===== config.mk =====
export PLATFORM = asap7
export DESIGN_NAME = divider_seq_nr
export DESIGN_NICKNAME = d
export VERILOG_FILES = /design/src/rtl/divider_seq_nr_pkg.sv /design/src/rtl/divider_seq_nr_step.sv /design/src/rtl/divider_seq_nr.sv
export SDC_FILE = /design/constraint.sdc
export NUM_CORES = 1
export LEC_CHECK = 0
export BUFFER_PORTS_ARGS = -buffer_cell BUFx4_ASAP7_75t_R
export CAP_MARGIN = 0
export CORE_ASPECT_RATIO = 1.4
export CORE_MARGIN = 2
export CORE_UTILIZATION = 42
export CORNER = BC
export CTS_CLUSTER_DIAMETER = 25
export DETAILED_ROUTE_END_ITERATION = 7
export PLACE_DENSITY = 0.6
export RECOVER_POWER = 50
export SLEW_MARGIN = 40
export SYNTH_ARGS = -nofsm -noshare
export SYNTH_HDL_FRONTEND = slang
export SYNTH_HIERARCHICAL = 1
export SYNTH_MINIMUM_KEEP_SIZE = 0
export SYNTH_SLANG_ARGS = --single-unit

===== constraint.sdc =====
# times in ps, capacitances in fF
create_clock -name clock -period 760 [get_ports clock]
set_clock_uncertainty 15 [all_clocks]
set_input_delay 38 -clock clock [delete_from_list [all_inputs] [get_ports clock]]
set_output_delay 38 -clock clock [all_outputs]
set_load 5 [all_outputs]

===== src/rtl/divider_seq_nr_pkg.sv =====
// Shared FSM encoding and constants for the sequential non-restoring divider.
package divider_seq_nr_pkg;

   typedef enum logic [1:0] {
      S_IDLE = 2'd0,
      S_PREP = 2'd1,
      S_ITER = 2'd2,
      S_FIX  = 2'd3
   } state_t;

   // Replicated to REG_SIZE to form the divide-by-zero quotient (all ones).
   localparam logic DIV0_QUOTIENT_BIT = 1'b1;

endpackage


===== src/rtl/divider_seq_nr_step.sv =====
// One combinational non-restoring division step: shift {P,Q} left, then add or
// subtract the divisor magnitude depending on the sign of the old partial remainder.
module div_nr_step #(
   parameter int REG_SIZE = 32
) (
   input  logic signed [REG_SIZE:0]   p,
   input  logic        [REG_SIZE-1:0] q,
   input  logic signed [REG_SIZE:0]   dv_mag,
   output logic signed [REG_SIZE:0]   p_next,
   output logic        [REG_SIZE-1:0] q_next
);

   logic signed [REG_SIZE:0] p_sh;

   always_comb begin
      p_sh = {p[REG_SIZE-1:0], q[REG_SIZE-1]};
      if (!p[REG_SIZE]) p_next = p_sh - dv_mag;
      else              p_next = p_sh + dv_mag;
      // Quotient bit equals the restoring trial-subtract outcome, so no final correction is needed.
      q_next = {q[REG_SIZE-2:0], ~p_next[REG_SIZE]};
   end

endmodule


===== src/rtl/divider_seq_nr.sv =====
// Multi-cycle signed/unsigned non-restoring divider, one add/sub per clock,
// with start/busy/done handshake and divide-by-zero flag.
module divider_seq_nr
   import divider_seq_nr_pkg::*;
#(
   parameter int REG_SIZE = 32
) (
   input  logic                clock,
   input  logic                reset,
   input  logic                start,
   input  logic                is_signed,
   input  logic [REG_SIZE-1:0] Dividend,
   input  logic [REG_SIZE-1:0] Divisor,
   output logic [REG_SIZE-1:0] Quotient,
   output logic [REG_SIZE-1:0] Remainder,
   output logic                busy,
   output logic                done,
   output logic                div_by_zero
);

   localparam int CW = $clog2(REG_SIZE);

   state_t                   state, state_nx;
   logic [CW-1:0]            cnt;
   logic [REG_SIZE-1:0]      dd_r, dv_r, q_r;
   logic                     sgn_r, q_neg, r_neg;
   logic signed [REG_SIZE:0] p_r, p_nx, dv_mag;
   logic [REG_SIZE-1:0]      q_nx, dd_abs, dv_abs, rem_mag, quo_nx, rem_nx;
   logic                     dz_c, ovf_c;
   logic                     accept, prep_en, iter_en, fix_en, busy_nx;

   // ---------------- FSM: state register
   always_ff @(posedge clock) begin
      if (reset) state <= S_IDLE;
      else       state <= state_nx;
   end

   // ---------------- FSM: next state
   always_comb begin
      state_nx = state;
      unique case (state)
         S_IDLE:  if (start) state_nx = S_PREP;
         S_PREP:  state_nx = dz_c ? S_FIX : S_ITER;
         S_ITER:  if (cnt == '0) state_nx = S_FIX;
         S_FIX:   state_nx = S_IDLE;
         default: state_nx = S_IDLE;
      endcase
   end

   // ---------------- FSM: outputs / datapath enables
   always_comb begin
      accept  = 1'b0;
      prep_en = 1'b0;
      iter_en = 1'b0;
      fix_en  = 1'b0;
      unique case (state)
         S_IDLE:  accept  = start;
         S_PREP:  prep_en = 1'b1;
         S_ITER:  iter_en = 1'b1;
         S_FIX:   fix_en  = 1'b1;
         default: ;
      endcase
      busy_nx = (state_nx != S_IDLE);
   end

   // ---------------- operand conditioning
   always_comb begin
      dz_c   = (dv_r == '0);
      ovf_c  = sgn_r && (dd_r == {1'b1, {(REG_SIZE-1){1'b0}}}) && (&dv_r);
      // -2^(REG_SIZE-1) negates to itself, which is the correct unsigned magnitude.
      dd_abs = (sgn_r && dd_r[REG_SIZE-1]) ? -dd_r : dd_r;
      dv_abs = (sgn_r && dv_r[REG_SIZE-1]) ? -dv_r : dv_r;
      dv_mag = $signed({1'b0, dv_abs});
   end

   div_nr_step #(.REG_SIZE(REG_SIZE)) u_step (
      .p      (p_r),
      .q      (q_r),
      .dv_mag (dv_mag),
      .p_next (p_nx),
      .q_next (q_nx)
   );

   // ---------------- FIX datapath: restore remainder, apply signs, special cases
   always_comb begin
      // Corrected remainder lies in [0,|Dv|), so the low REG_SIZE bits suffice.
      rem_mag = p_r[REG_SIZE] ? (p_r[REG_SIZE-1:0] + dv_mag[REG_SIZE-1:0])
                              : p_r[REG_SIZE-1:0];
      quo_nx  = q_neg ? -q_r : q_r;
      rem_nx  = r_neg ? -rem_mag : rem_mag;
      if (dz_c) begin
         quo_nx = {REG_SIZE{DIV0_QUOTIENT_BIT}};
         rem_nx = dd_r;
      end else if (ovf_c) begin
         quo_nx = dd_r;
         rem_nx = '0;
      end
   end

   // ---------------- operand, sign and iteration registers
   always_ff @(posedge clock) begin
      if (accept) begin
         dd_r  <= Dividend;
         dv_r  <= Divisor;
         sgn_r <= is_signed;
      end
      if (prep_en) begin
         // Q starts as |Dd|; quotient bits enter at the bottom as dividend bits leave the top.
         p_r   <= '0;
         q_r   <= dd_abs;
         q_neg <= sgn_r & (dd_r[REG_SIZE-1] ^ dv_r[REG_SIZE-1]);
         r_neg <= sgn_r & dd_r[REG_SIZE-1];
         cnt   <= CW'(REG_SIZE-1);
      end else if (iter_en) begin
         p_r   <= p_nx;
         q_r   <= q_nx;
         cnt   <= cnt - 1'b1;
      end
   end

   // ---------------- registered outputs
   always_ff @(posedge clock) begin
      if (reset) begin
         Quotient    <= '0;
         Remainder   <= '0;
         div_by_zero <= 1'b0;
         busy        <= 1'b0;
         done        <= 1'b0;
      end else begin
         busy <= busy_nx;
         done <= fix_en;
         if (fix_en) begin
            Quotient    <= quo_nx;
            Remainder   <= rem_nx;
            div_by_zero <= dz_c;
         end
      end
   end

   // done is a single-cycle pulse and never overlaps busy
   a_done_not_busy: assert property (@(posedge clock) disable iff (reset) done |-> !busy);
   a_done_pulse:    assert property (@(posedge clock) disable iff (reset) done |=> !done);

endmodule


===== asap7_excerpts/config.mk =====
# Excerpt of asap7/config.mk
# A value set with ?= is a default, which the design's own settings replace.
export DONT_USE_CELLS          = *x1p*_ASAP7* *xp*_ASAP7*
export DONT_USE_CELLS          += SDF* ICG*
export MIN_ROUTING_LAYER       ?= M2
export MIN_CLK_ROUTING_LAYER   ?= M4
export MAX_ROUTING_LAYER       ?= M7

===== asap7_excerpts/tech.lef =====
# Excerpt of asap7/lef/asap7_tech_1x_201209.lef
LAYER M1
  TYPE ROUTING ;
  DIRECTION VERTICAL ;
  PITCH 0.036 ;
  WIDTH 0.018 ;
END M1
LAYER M2
  TYPE ROUTING ;
  DIRECTION HORIZONTAL ;
  WIDTH 0.018 ;
  PITCH 0.045 0.036 ;
END M2
LAYER M3
  TYPE ROUTING ;
  DIRECTION VERTICAL ;
  PITCH 0.036 ;
  WIDTH 0.018 ;
END M3
LAYER M4
  TYPE ROUTING ;
  DIRECTION HORIZONTAL ;
  PITCH 0.048 ;
  WIDTH 0.024 ;
END M4
LAYER M5
  TYPE ROUTING ;
  DIRECTION VERTICAL ;
  PITCH 0.048 ;
  WIDTH 0.024 ;
END M5
LAYER M6
  TYPE ROUTING ;
  DIRECTION HORIZONTAL ;
  PITCH 0.064 ;
  WIDTH 0.032 ;
END M6
LAYER M7
  TYPE ROUTING ;
  DIRECTION VERTICAL ;
  PITCH 0.064 ;
  WIDTH 0.032 ;
  TYPE ROUTING ;
  DIRECTION VERTICAL ;
END M7
# Excerpt of asap7/lef/asap7sc7p5t_28_R_1x_220121a.lef
SITE asap7sc7p5t
  CLASS CORE ;
  SIZE 0.054 BY 0.270 ;
END asap7sc7p5t

===== asap7_excerpts/setRC.tcl =====
# Excerpt of asap7/setRC.tcl
# kohm/um and fF/um, for estimates until the routed wires are extracted.
set_layer_rc -layer M2 -resistance 4.62311E-02 -capacitance 1.84542E-01
set_layer_rc -layer M3 -resistance 3.63251E-02 -capacitance 1.53955E-01
set_layer_rc -layer M4 -resistance 2.03083E-02 -capacitance 1.89434E-01
set_layer_rc -layer M5 -resistance 1.93005E-02 -capacitance 1.71593E-01
set_layer_rc -layer M6 -resistance 1.18619E-02 -capacitance 1.76146E-01
set_layer_rc -layer M7 -resistance 1.25311E-02 -capacitance 1.47030E-01
set_wire_rc -signal -resistance 3.23151E-02 -capacitance 1.73323E-01
set_wire_rc -clock -resistance 5.13971E-02 -capacitance 1.44549E-01

===== asap7_excerpts/cells.lib =====
/* An excerpt, not the whole library; the values are those that the flow read. Cells: for some kinds
   of gate, the type with the most instances after synthesis. Some cells of the worst setup path
   after layout are included. Delay tables are given for some arcs of that path. Of an arc's
   conditions, only those that set its delay on the path are kept. Units and nominal conditions, the
   same in each file, are given once. Everything else is left out. */
/* asap7/lib/NLDM/asap7sc7p5t_AO_RVT_FF_nldm_211120.lib.gz */
library (asap7sc7p5t_AO_RVT_FF_nldm_211120) {
  delay_model : table_lookup;
  capacitive_load_unit (1,ff);
  leakage_power_unit : "1pW";
  time_unit : "1ps";
  voltage_unit : "1V";
  nom_temperature : 0;
  nom_voltage : 0.77;
  operating_conditions (PVT_0P77V_0C) {
    process : 1;
    temperature : 0;
    voltage : 0.77;
  }
  cell (AO21x1_ASAP7_75t_R) {
    area : 0.08748;
    leakage_power () {
      value : 82.0151;
    }
    pin (Y) {
      direction : output;
      function : "(A1 * A2) + (B)";
      max_capacitance : 46.08;
    }
    pin (A1) {
      direction : input;
      capacitance : 0.620008;
    }
    pin (A2) {
      direction : input;
      capacitance : 0.634173;
    }
    pin (B) {
      direction : input;
      capacitance : 0.634463;
    }
  }
}
/* asap7/lib/NLDM/asap7sc7p5t_INVBUF_RVT_FF_nldm_220122.lib.gz */
library (asap7sc7p5t_INVBUF_RVT_FF_nldm_211120) {
  cell (BUFx2_ASAP7_75t_R) {
    area : 0.0729;
    leakage_power () {
      value : 86.9786;
    }
    pin (Y) {
      direction : output;
      function : "A";
      max_capacitance : 92.16;
    }
    pin (A) {
      direction : input;
      capacitance : 0.577042;
    }
  }
  cell (INVx1_ASAP7_75t_R) {
    area : 0.04374;
    leakage_power () {
      value : 32.6162;
    }
    pin (Y) {
      direction : output;
      function : "!A";
      max_capacitance : 46.08;
    }
    pin (A) {
      direction : input;
      capacitance : 0.683716;
    }
  }
}
/* asap7/lib/NLDM/asap7sc7p5t_OA_RVT_FF_nldm_211120.lib.gz */
library (asap7sc7p5t_OA_RVT_FF_nldm_211120) {
  lu_table_template (delay_template_7x7_x1) {
    variable_1 : input_net_transition;
    variable_2 : total_output_net_capacitance;
  }
  cell (OA211x2_ASAP7_75t_R) {
    area : 0.11664;
    pin (Y) {
      direction : output;
      function : "(A1 * B * C) + (A2 * B * C)";
      max_capacitance : 92.16;
      timing () {
        related_pin : "B";
        timing_sense : positive_unate;
        timing_type : combinational;
        when : "(A1 * A2 * C)";
        cell_fall (delay_template_7x7_x1) {
          index_1 ("5, 10, 20, 40, 80, 160, 320");
          index_2 ("1.44, 2.88, 5.76, 11.52, 23.04, 46.08, 92.16");
          values ( \
            "25.5709, 28.4498, 33.0229, 40.6906, 54.6497, 81.6411, 135.344", \
            "27.1545, 30.0301, 34.6137, 42.2793, 56.2518, 83.2508, 136.919", \
            "30.2822, 33.1619, 37.7473, 45.4664, 59.4371, 86.4662, 140.152", \
            "37.2423, 40.0897, 44.6696, 52.339, 66.1468, 93.1346, 146.809", \
            "48.6831, 51.7503, 56.5542, 64.3494, 78.3568, 105.297, 158.872", \
            "65.2794, 68.6959, 73.9071, 82.1731, 96.3258, 123.216, 176.919", \
            "90.0987, 93.9446, 99.7867, 108.586, 123.282, 150.49, 204.032" \
          );
        }
      }
    }
    pin (A1) {
      direction : input;
      capacitance : 0.541166;
    }
    pin (A2) {
      direction : input;
      capacitance : 0.570419;
    }
    pin (B) {
      direction : input;
      capacitance : 0.437017;
    }
    pin (C) {
      direction : input;
      capacitance : 0.447261;
    }
  }
}
/* asap7/lib/NLDM/asap7sc7p5t_SIMPLE_RVT_FF_nldm_211120.lib.gz */
library (asap7sc7p5t_SIMPLE_RVT_FF_nldm_250407) {
  lu_table_template (delay_template_7x7) {
    variable_1 : input_net_transition;
    variable_2 : total_output_net_capacitance;
  }
  cell (AND4x2_ASAP7_75t_R) {
    area : 0.11664;
    pin (Y) {
      direction : output;
      function : "(A * B * C * D)";
      max_capacitance : 92.16;
      timing () {
        related_pin : "A";
        timing_sense : positive_unate;
        timing_type : combinational;
        cell_rise (delay_template_7x7) {
          index_1 ("5, 10, 20, 40, 80, 160, 320");
          index_2 ("1.44, 2.88, 5.76, 11.52, 23.04, 46.08, 92.16");
          values ( \
            "23.8422, 27.1183, 32.4436, 41.4227, 57.486, 88.2145, 149.085", \
            "25.0184, 28.2908, 33.6164, 42.599, 58.665, 89.3973, 150.262", \
            "27.6553, 30.9214, 36.2378, 45.2048, 61.2894, 92.0315, 152.904", \
            "32.4996, 35.8135, 41.1713, 50.1566, 66.2483, 97.0005, 157.877", \
            "39.3412, 42.6134, 47.9713, 57.1183, 73.4281, 104.274, 165.149", \
            "49.1133, 52.5121, 57.9154, 66.9776, 83.1702, 114.221, 175.365", \
            "62.9647, 66.6798, 72.4223, 81.64, 97.8888, 128.802, 189.971" \
          );
        }
      }
    }
    pin (A) {
      direction : input;
      capacitance : 0.656848;
    }
    pin (B) {
      direction : input;
      capacitance : 0.613642;
    }
    pin (C) {
      direction : input;
      capacitance : 0.611367;
    }
    pin (D) {
      direction : input;
      capacitance : 0.629098;
    }
  }
  cell (NOR2x1_ASAP7_75t_R) {
    area : 0.08748;
    cell_leakage_power : 45.8729;
    leakage_power () {
      value : 45.8729;
    }
    pin (Y) {
      direction : output;
      function : "(!A * !B)";
      max_capacitance : 46.08;
    }
    pin (A) {
      direction : input;
      capacitance : 1.08944;
    }
    pin (B) {
      direction : input;
      capacitance : 1.10419;
    }
  }
  cell (XOR2x2_ASAP7_75t_R) {
    area : 0.16038;
    pin (Y) {
      direction : output;
      function : "(A * !B) + (!A * B)";
      max_capacitance : 92.16;
      timing () {
        related_pin : "B";
        timing_sense : non_unate;
        timing_type : combinational;
        cell_rise (delay_template_7x7) {
          index_1 ("5, 10, 20, 40, 80, 160, 320");
          index_2 ("1.44, 2.88, 5.76, 11.52, 23.04, 46.08, 92.16");
          values ( \
            "23.7563, 26.3745, 30.8549, 38.8895, 54.2573, 84.6917, 145.422", \
            "25.3921, 28.0178, 32.4869, 40.5247, 55.8974, 86.3347, 147.082", \
            "28.3523, 30.9757, 35.4471, 43.4804, 58.8523, 89.293, 150.045", \
            "32.7811, 35.3928, 39.8584, 47.8967, 63.2699, 93.7107, 154.458", \
            "39.2371, 41.8523, 46.3264, 54.3679, 69.7531, 100.177, 160.907", \
            "48.7828, 51.403, 55.8866, 63.9474, 79.327, 109.777, 170.522", \
            "63.5591, 66.2051, 70.6985, 78.7952, 94.2042, 124.651, 185.44" \
          );
        }
      }
    }
    pin (A) {
      direction : input;
      capacitance : 0.995826;
    }
    pin (B) {
      direction : input;
      capacitance : 1.08174;
    }
  }
}
/* asap7/lib/NLDM/asap7sc7p5t_SEQ_RVT_FF_nldm_220123.lib */
library (asap7sc7p5t_SEQ_RVT_FF_nldm_220123) {
  cell (DFFHQNx1_ASAP7_75t_R) {
    area : 0.2916;
    leakage_power () {
      value : 150.698;
    }
    pin (QN) {
      direction : output;
      function : "IQN";
      max_capacitance : 46.08;
    }
    pin (CLK) {
      direction : input;
      capacitance : 0.52201;
    }
    pin (D) {
      direction : input;
      capacitance : 0.62135;
    }
    ff (IQN,IQNN) {
      clocked_on : "CLK";
      next_state : "!D";
    }
  }
}

Use of the excerpt's cells after synthesis
Instances and area
  INVx1: number 217, total area 9.492 µm²
  AO21x1: number 211, total area 18.458 µm²
  DFFHQNx1: number 206, total area 60.070 µm²
  BUFx2: number 195, total area 14.216 µm²
  NOR2x1: number 155, total area 13.559 µm²
  XOR2x2: number 74, total area 11.868 µm²
  OA211x2: number 67, total area 7.815 µm²
  AND4x2: number 3, total area 0.350 µm²
  other types (52): number 1478, total area 171.038 µm²
  all cells: number 2606, total area 306.865 µm²

Worst setup path after layout, arc by arc
Extracted parasitics: loads include the wires, and delays are computed at the effective capacitance, not at the whole load.
Start of the path
  kind: register to register
  clock arrival at the launching flip-flop: 65.7 ps
Arcs
  DFFHQNx1: pins CLK -> QN, transitions rise -> rise, wire delay to the input 0.0 ps, input slew 13.1 ps, load 11.55 fF, arc delay 69.6 ps
  AND4x2: pins A -> Y, transitions rise -> rise, wire delay to the input 1.1 ps, input slew 77.4 ps, load 27.89 fF, arc delay 75.1 ps
  AND5x1: pins A -> Y, transitions rise -> rise, wire delay to the input 7.9 ps, input slew 100.5 ps, load 4.36 fF, arc delay 50.0 ps
  OR2x2: pins B -> Y, transitions rise -> rise, wire delay to the input 0.4 ps, input slew 34.6 ps, load 1.17 fF, arc delay 20.2 ps
  XNOR2x2: pins B -> Y, transitions rise -> rise, wire delay to the input 0.1 ps, input slew 10.2 ps, load 3.24 fF, arc delay 24.2 ps
  INVx1: pins A -> Y, transitions rise -> fall, wire delay to the input 1.0 ps, input slew 16.0 ps, load 6.23 fF, arc delay 20.5 ps
  OR4x1: pins A -> Y, transitions fall -> fall, wire delay to the input 1.1 ps, input slew 35.1 ps, load 0.73 fF, arc delay 29.2 ps
  OR4x1: pins D -> Y, transitions fall -> fall, wire delay to the input 0.1 ps, input slew 10.4 ps, load 6.67 fF, arc delay 43.1 ps
  OA21x2: pins A1 -> Y, transitions fall -> fall, wire delay to the input 0.8 ps, input slew 42.8 ps, load 1.13 fF, arc delay 23.5 ps
  XOR2x2: pins B -> Y, transitions fall -> rise, wire delay to the input 0.1 ps, input slew 8.4 ps, load 4.69 fF, arc delay 30.0 ps
  XOR2x2: pins B -> Y, transitions rise -> rise, wire delay to the input 0.8 ps, input slew 19.7 ps, load 4.46 fF, arc delay 33.1 ps
  AND4x1: pins C -> Y, transitions rise -> rise, wire delay to the input 0.3 ps, input slew 19.0 ps, load 1.25 fF, arc delay 25.4 ps
  AND2x2: pins A -> Y, transitions rise -> rise, wire delay to the input 0.1 ps, input slew 13.6 ps, load 0.59 fF, arc delay 14.8 ps
  AO221x1: pins B2 -> Y, transitions rise -> rise, wire delay to the input 0.0 ps, input slew 6.0 ps, load 2.13 fF, arc delay 21.6 ps
  AO221x1: pins B2 -> Y, transitions rise -> rise, wire delay to the input 0.3 ps, input slew 18.0 ps, load 4.45 fF, arc delay 30.1 ps
  AOI22x1: pins B2 -> Y, transitions rise -> fall, wire delay to the input 0.9 ps, input slew 32.4 ps, load 1.77 fF, arc delay 16.1 ps
  NAND2x1: pins A -> Y, transitions fall -> rise, wire delay to the input 0.1 ps, input slew 20.5 ps, load 1.20 fF, arc delay 14.0 ps
  NAND2x1: pins B -> Y, transitions rise -> fall, wire delay to the input 0.1 ps, input slew 15.0 ps, load 0.54 fF, arc delay 6.3 ps
  OA211x2: pins B -> Y, transitions fall -> fall, wire delay to the input 0.1 ps, input slew 15.2 ps, load 1.32 fF, arc delay 28.5 ps
  AOI21x1: pins B -> Y, transitions fall -> rise, wire delay to the input 0.1 ps, input slew 12.9 ps, load 0.72 fF, arc delay 9.7 ps
At the end point
  arrival: 665.8 ps
  required time: 796.3 ps
  slack: 130.5 ps

==> impl_results.md <==
* Outcome: finished, violations left
* Failing checks: capacitance limit, slew limit
* IO Count at 135
* CTS Buf Count at 14
* Area used by multi-input combinational logic at 219 µm²
* DRT Pass-1 Iters at 4
* Syn Inst Count at 2,606
* Hold Slack at 9.84 ps
* Slew Limit Fails at 96
* Syn Nets at 2,676
* DR WL/cell at 2.72 µm
* CP arrival at 666 ps
* Clock-pin slew on the worst setup and hold paths at 18 ps
* Post-layout util at 46.3%
* Residual DRC at 0
* Worst EP required at 796 ps
* Placed wire-length estimate at 6450 µm
* Top cell type's share of synthesized area at 19.6%
* Adder-Cell Fraction of Synth Area at 1.97%
* N_diodes at 0
* Post-synthesis sequential area ratio at 19.6%
* Simple-Gate Fraction of Synth Area at 28.7%
* Measured slew at the worst slew-check pin at 353 ps
* Slack of the critical path at 130 ps
* Synth Register Bits at 206
* Area leader, netlist: DFFHQNx1
* PortBufs at 134
* Max VDD drop at 3700 µV
* FFs w/ async S/R, synth at 0%
* Cells along the critical path: AND4x2 > AND5x1 > OR2x2 > XNOR2x2 > INVx1 > OR4x1 > OR4x1 > OA21x2 > XOR2x2 > XOR2x2 > AND4x1 > AND2x2 > AO221x1 > AO221x1 > AOI22x1 > NAND2x1 > NAND2x1 > OA211x2 > AOI21x1
* Die Wd at 26.8 µm
* Fin. Hold Viols at 0
* Nets at 2,825
* All-Layer GR Usage at 9.66%
* Synthesized cell area at 307 µm²
* Critical setup path kind: reg -> reg
* Slew HR at -10.3%
* CTS tree: done
* Fillers at 3,699
* Post-Syn Area per Cell at 0.118 µm²
* Crit-path leading delay family: simple AND/OR/NAND/NOR gates
* Setup bufs post-CTS at 0
* CP bufs+invs at 1
* Die footprint at 966 µm²
* CTS Sinks at 206
* Commonest cells in the netlist: INVx1, AO21x1, DFFHQNx1
* Fin area at 333 µm²
* Post-synth top flop: DFFHQNx1
* Top cells by area in the synthesized netlist: DFFHQNx1, XNOR2x2, AO21x1
* RSZ-0062 raised after global routing: false
* Final ANT Viol Nets at 0
* Initial Util at 42.6%
* Clock Latency Late Sink at 66 ps
* Endpoints failing setup at 0
* Crit share post-route at 82.8%
* CP max FO at 29
* Achievable clock frequency at 1.59 GHz
* H-tree depth at 1
* Placed cells at 2,768
* Unique masters post-synth at 60
* Post-synthesis compound-gate area fraction at 28.8%
* Max-Cap Viols at 1
* First-pass GRT wire length at 12,200 µm
* Vias/cell at 8.05
* Share of cells above drive strength 1 at 40.1%
* Routability cong. at 0.637
* CP peak stage delay at 75 ps
* Site Rows at 117
* Root buf cell: BUFx8
* Critical-path top delay cell: AND4x2
* Deepest clock path buffer count at 3
* Via count at 24,100
* Pleak at 227 nW
* Setup TNS at 0 ps
* Area Overhead vs Synth at 8.52%
* Largest net degree at the start of global routing at 77
* GR Overflow Total at 0
* Number of synthesis warnings at 33
* DIE HEIGHT at 36.0 µm
* Layout Cells excl Fill at 2,996
* Final min period at 630 ps
* PwrDens at 11,100 mW/mm²
* Nature of the critical path endpoint: flop
* Hold Path Class: in -> reg
* Number of global-route vias before repair at 22,100
* XOR/XNOR share of the synthesized area at 11.9%
* Initial DRC Count at 574
* Startpoint types: flop
* Reg area at 60.1 µm²
* Pwr Total at 3.69 mW
* Main combinational cell family by area after synthesis: compound AO/OA/AOI/OAI gates
* Area of the core at 720 µm²
* Top-count cell post-synth: INVx1
* DRT Wirelength at 8140 µm
* Placed cell area at 312 µm²
* Setup WS pre-CTS at 147 ps
-- timing repair --
item | CTS | global route
hold buffers | 201 | 0
resized for setup | 0 | 0
hold endpoints to repair | 71 | 0
-- cell families after synthesis --
family                   Yosys count
adder cells (fa/ha/maj)           45
other                              1
flip-flops                       206
XOR/XNOR                         226
AND/OR/NAND/NOR                  925
AO/OA/AOI/OAI                    755
buffers and inverters            448
-- worst paths after layout --
kind,endpoint,cells after the start,slack (ps),start
hold reg to reg,Remainder[6]$_SDFFE_PP0P_,1,26,Remainder[6]$_SDFFE_PP0P_
setup / recovery,q_r[0]$_DFFE_PP_,19,130,dv_r[0]$_DFFE_PP_
setup reg to reg,q_r[0]$_DFFE_PP_,19,130,dv_r[0]$_DFFE_PP_
hold / removal,dv_r[30]$_DFFE_PP_,5,10,Divisor[30]
-- cell type report --
class	count	area share, %
clock buffers	20	1.61
clock inverters	3	0.180
inverters	224	3.00
multi-input cells	1951	65.7
flip-flops and latches	206	18.0
well taps	234	2.05
tie cells	1	0.0131
repair buffers	357	9.40
-- power by group --
group | leakage, nW | total, mW | switching [mW] | internal (mW)
Combinational | 189 | 2.57 | 1.23 | 1.33
Clock | 5.64 | 0.364 | 0.164 | 0.200
Sequential | 32.7 | 0.760 | 0.205 | 0.555
Total | 227 | 3.69 | 1.60 | 2.09
-- cell usage in the layout, fill, tap and decap left out, drive strengths merged, types with 7 or more instances in the layout --
cell type,count
AND5,30
OA222,12
OAI22,46
AO22,14
MAJ,43
NAND2,130
AO21,213
AOI211,15
OR3,112
AOI22,7
OA21,141
AO31,15
XNOR2,147
OR2,51
OAI21,104
OR5,12
BUF,377
OR4,62
OA31,12
NOR3,15
AND4,91
AOI21,41
AO221,18
AO32,29
NOR2,157
XOR2,79
AND3,117
OA211,67
INV,226
NAND3,17
AND2,131
AO211,9
DFFHQN,206
-- state kept, by name (all words and copies together), names as in the netlist, 2 cells and up --
| register | cells |
|---|---|
| p_r | 33 |
| state | 2 |
| dv_r | 32 |
| cnt | 5 |
| dd_r | 32 |
| Quotient | 32 |
| q_r | 32 |
| Remainder | 32 |
-- routing by layer --
layer	vias up	track usage (%)	share of wire (%)	wire, µm
M7	-	0	0	0
M1	9480	-	-	-
M5	0	2.23	3.5	286
M4	174	1.64	5.9	480
M2	13400	18.2	33	2730
M3	1052	23.8	57	4650
M6	0	0	0	0
-- worst reg2reg max path, delay by kind of cell, from the launching register on --
family / cells / stage delay [ps]
AO/OA/AOI/OAI: 6 / 132
AND/OR/NAND/NOR: 9 / 289
flip-flops: 1 / 70
XOR/XNOR: 3 / 88
buffers and inverters: 1 / 21
(Power assumes the default switching activity.)
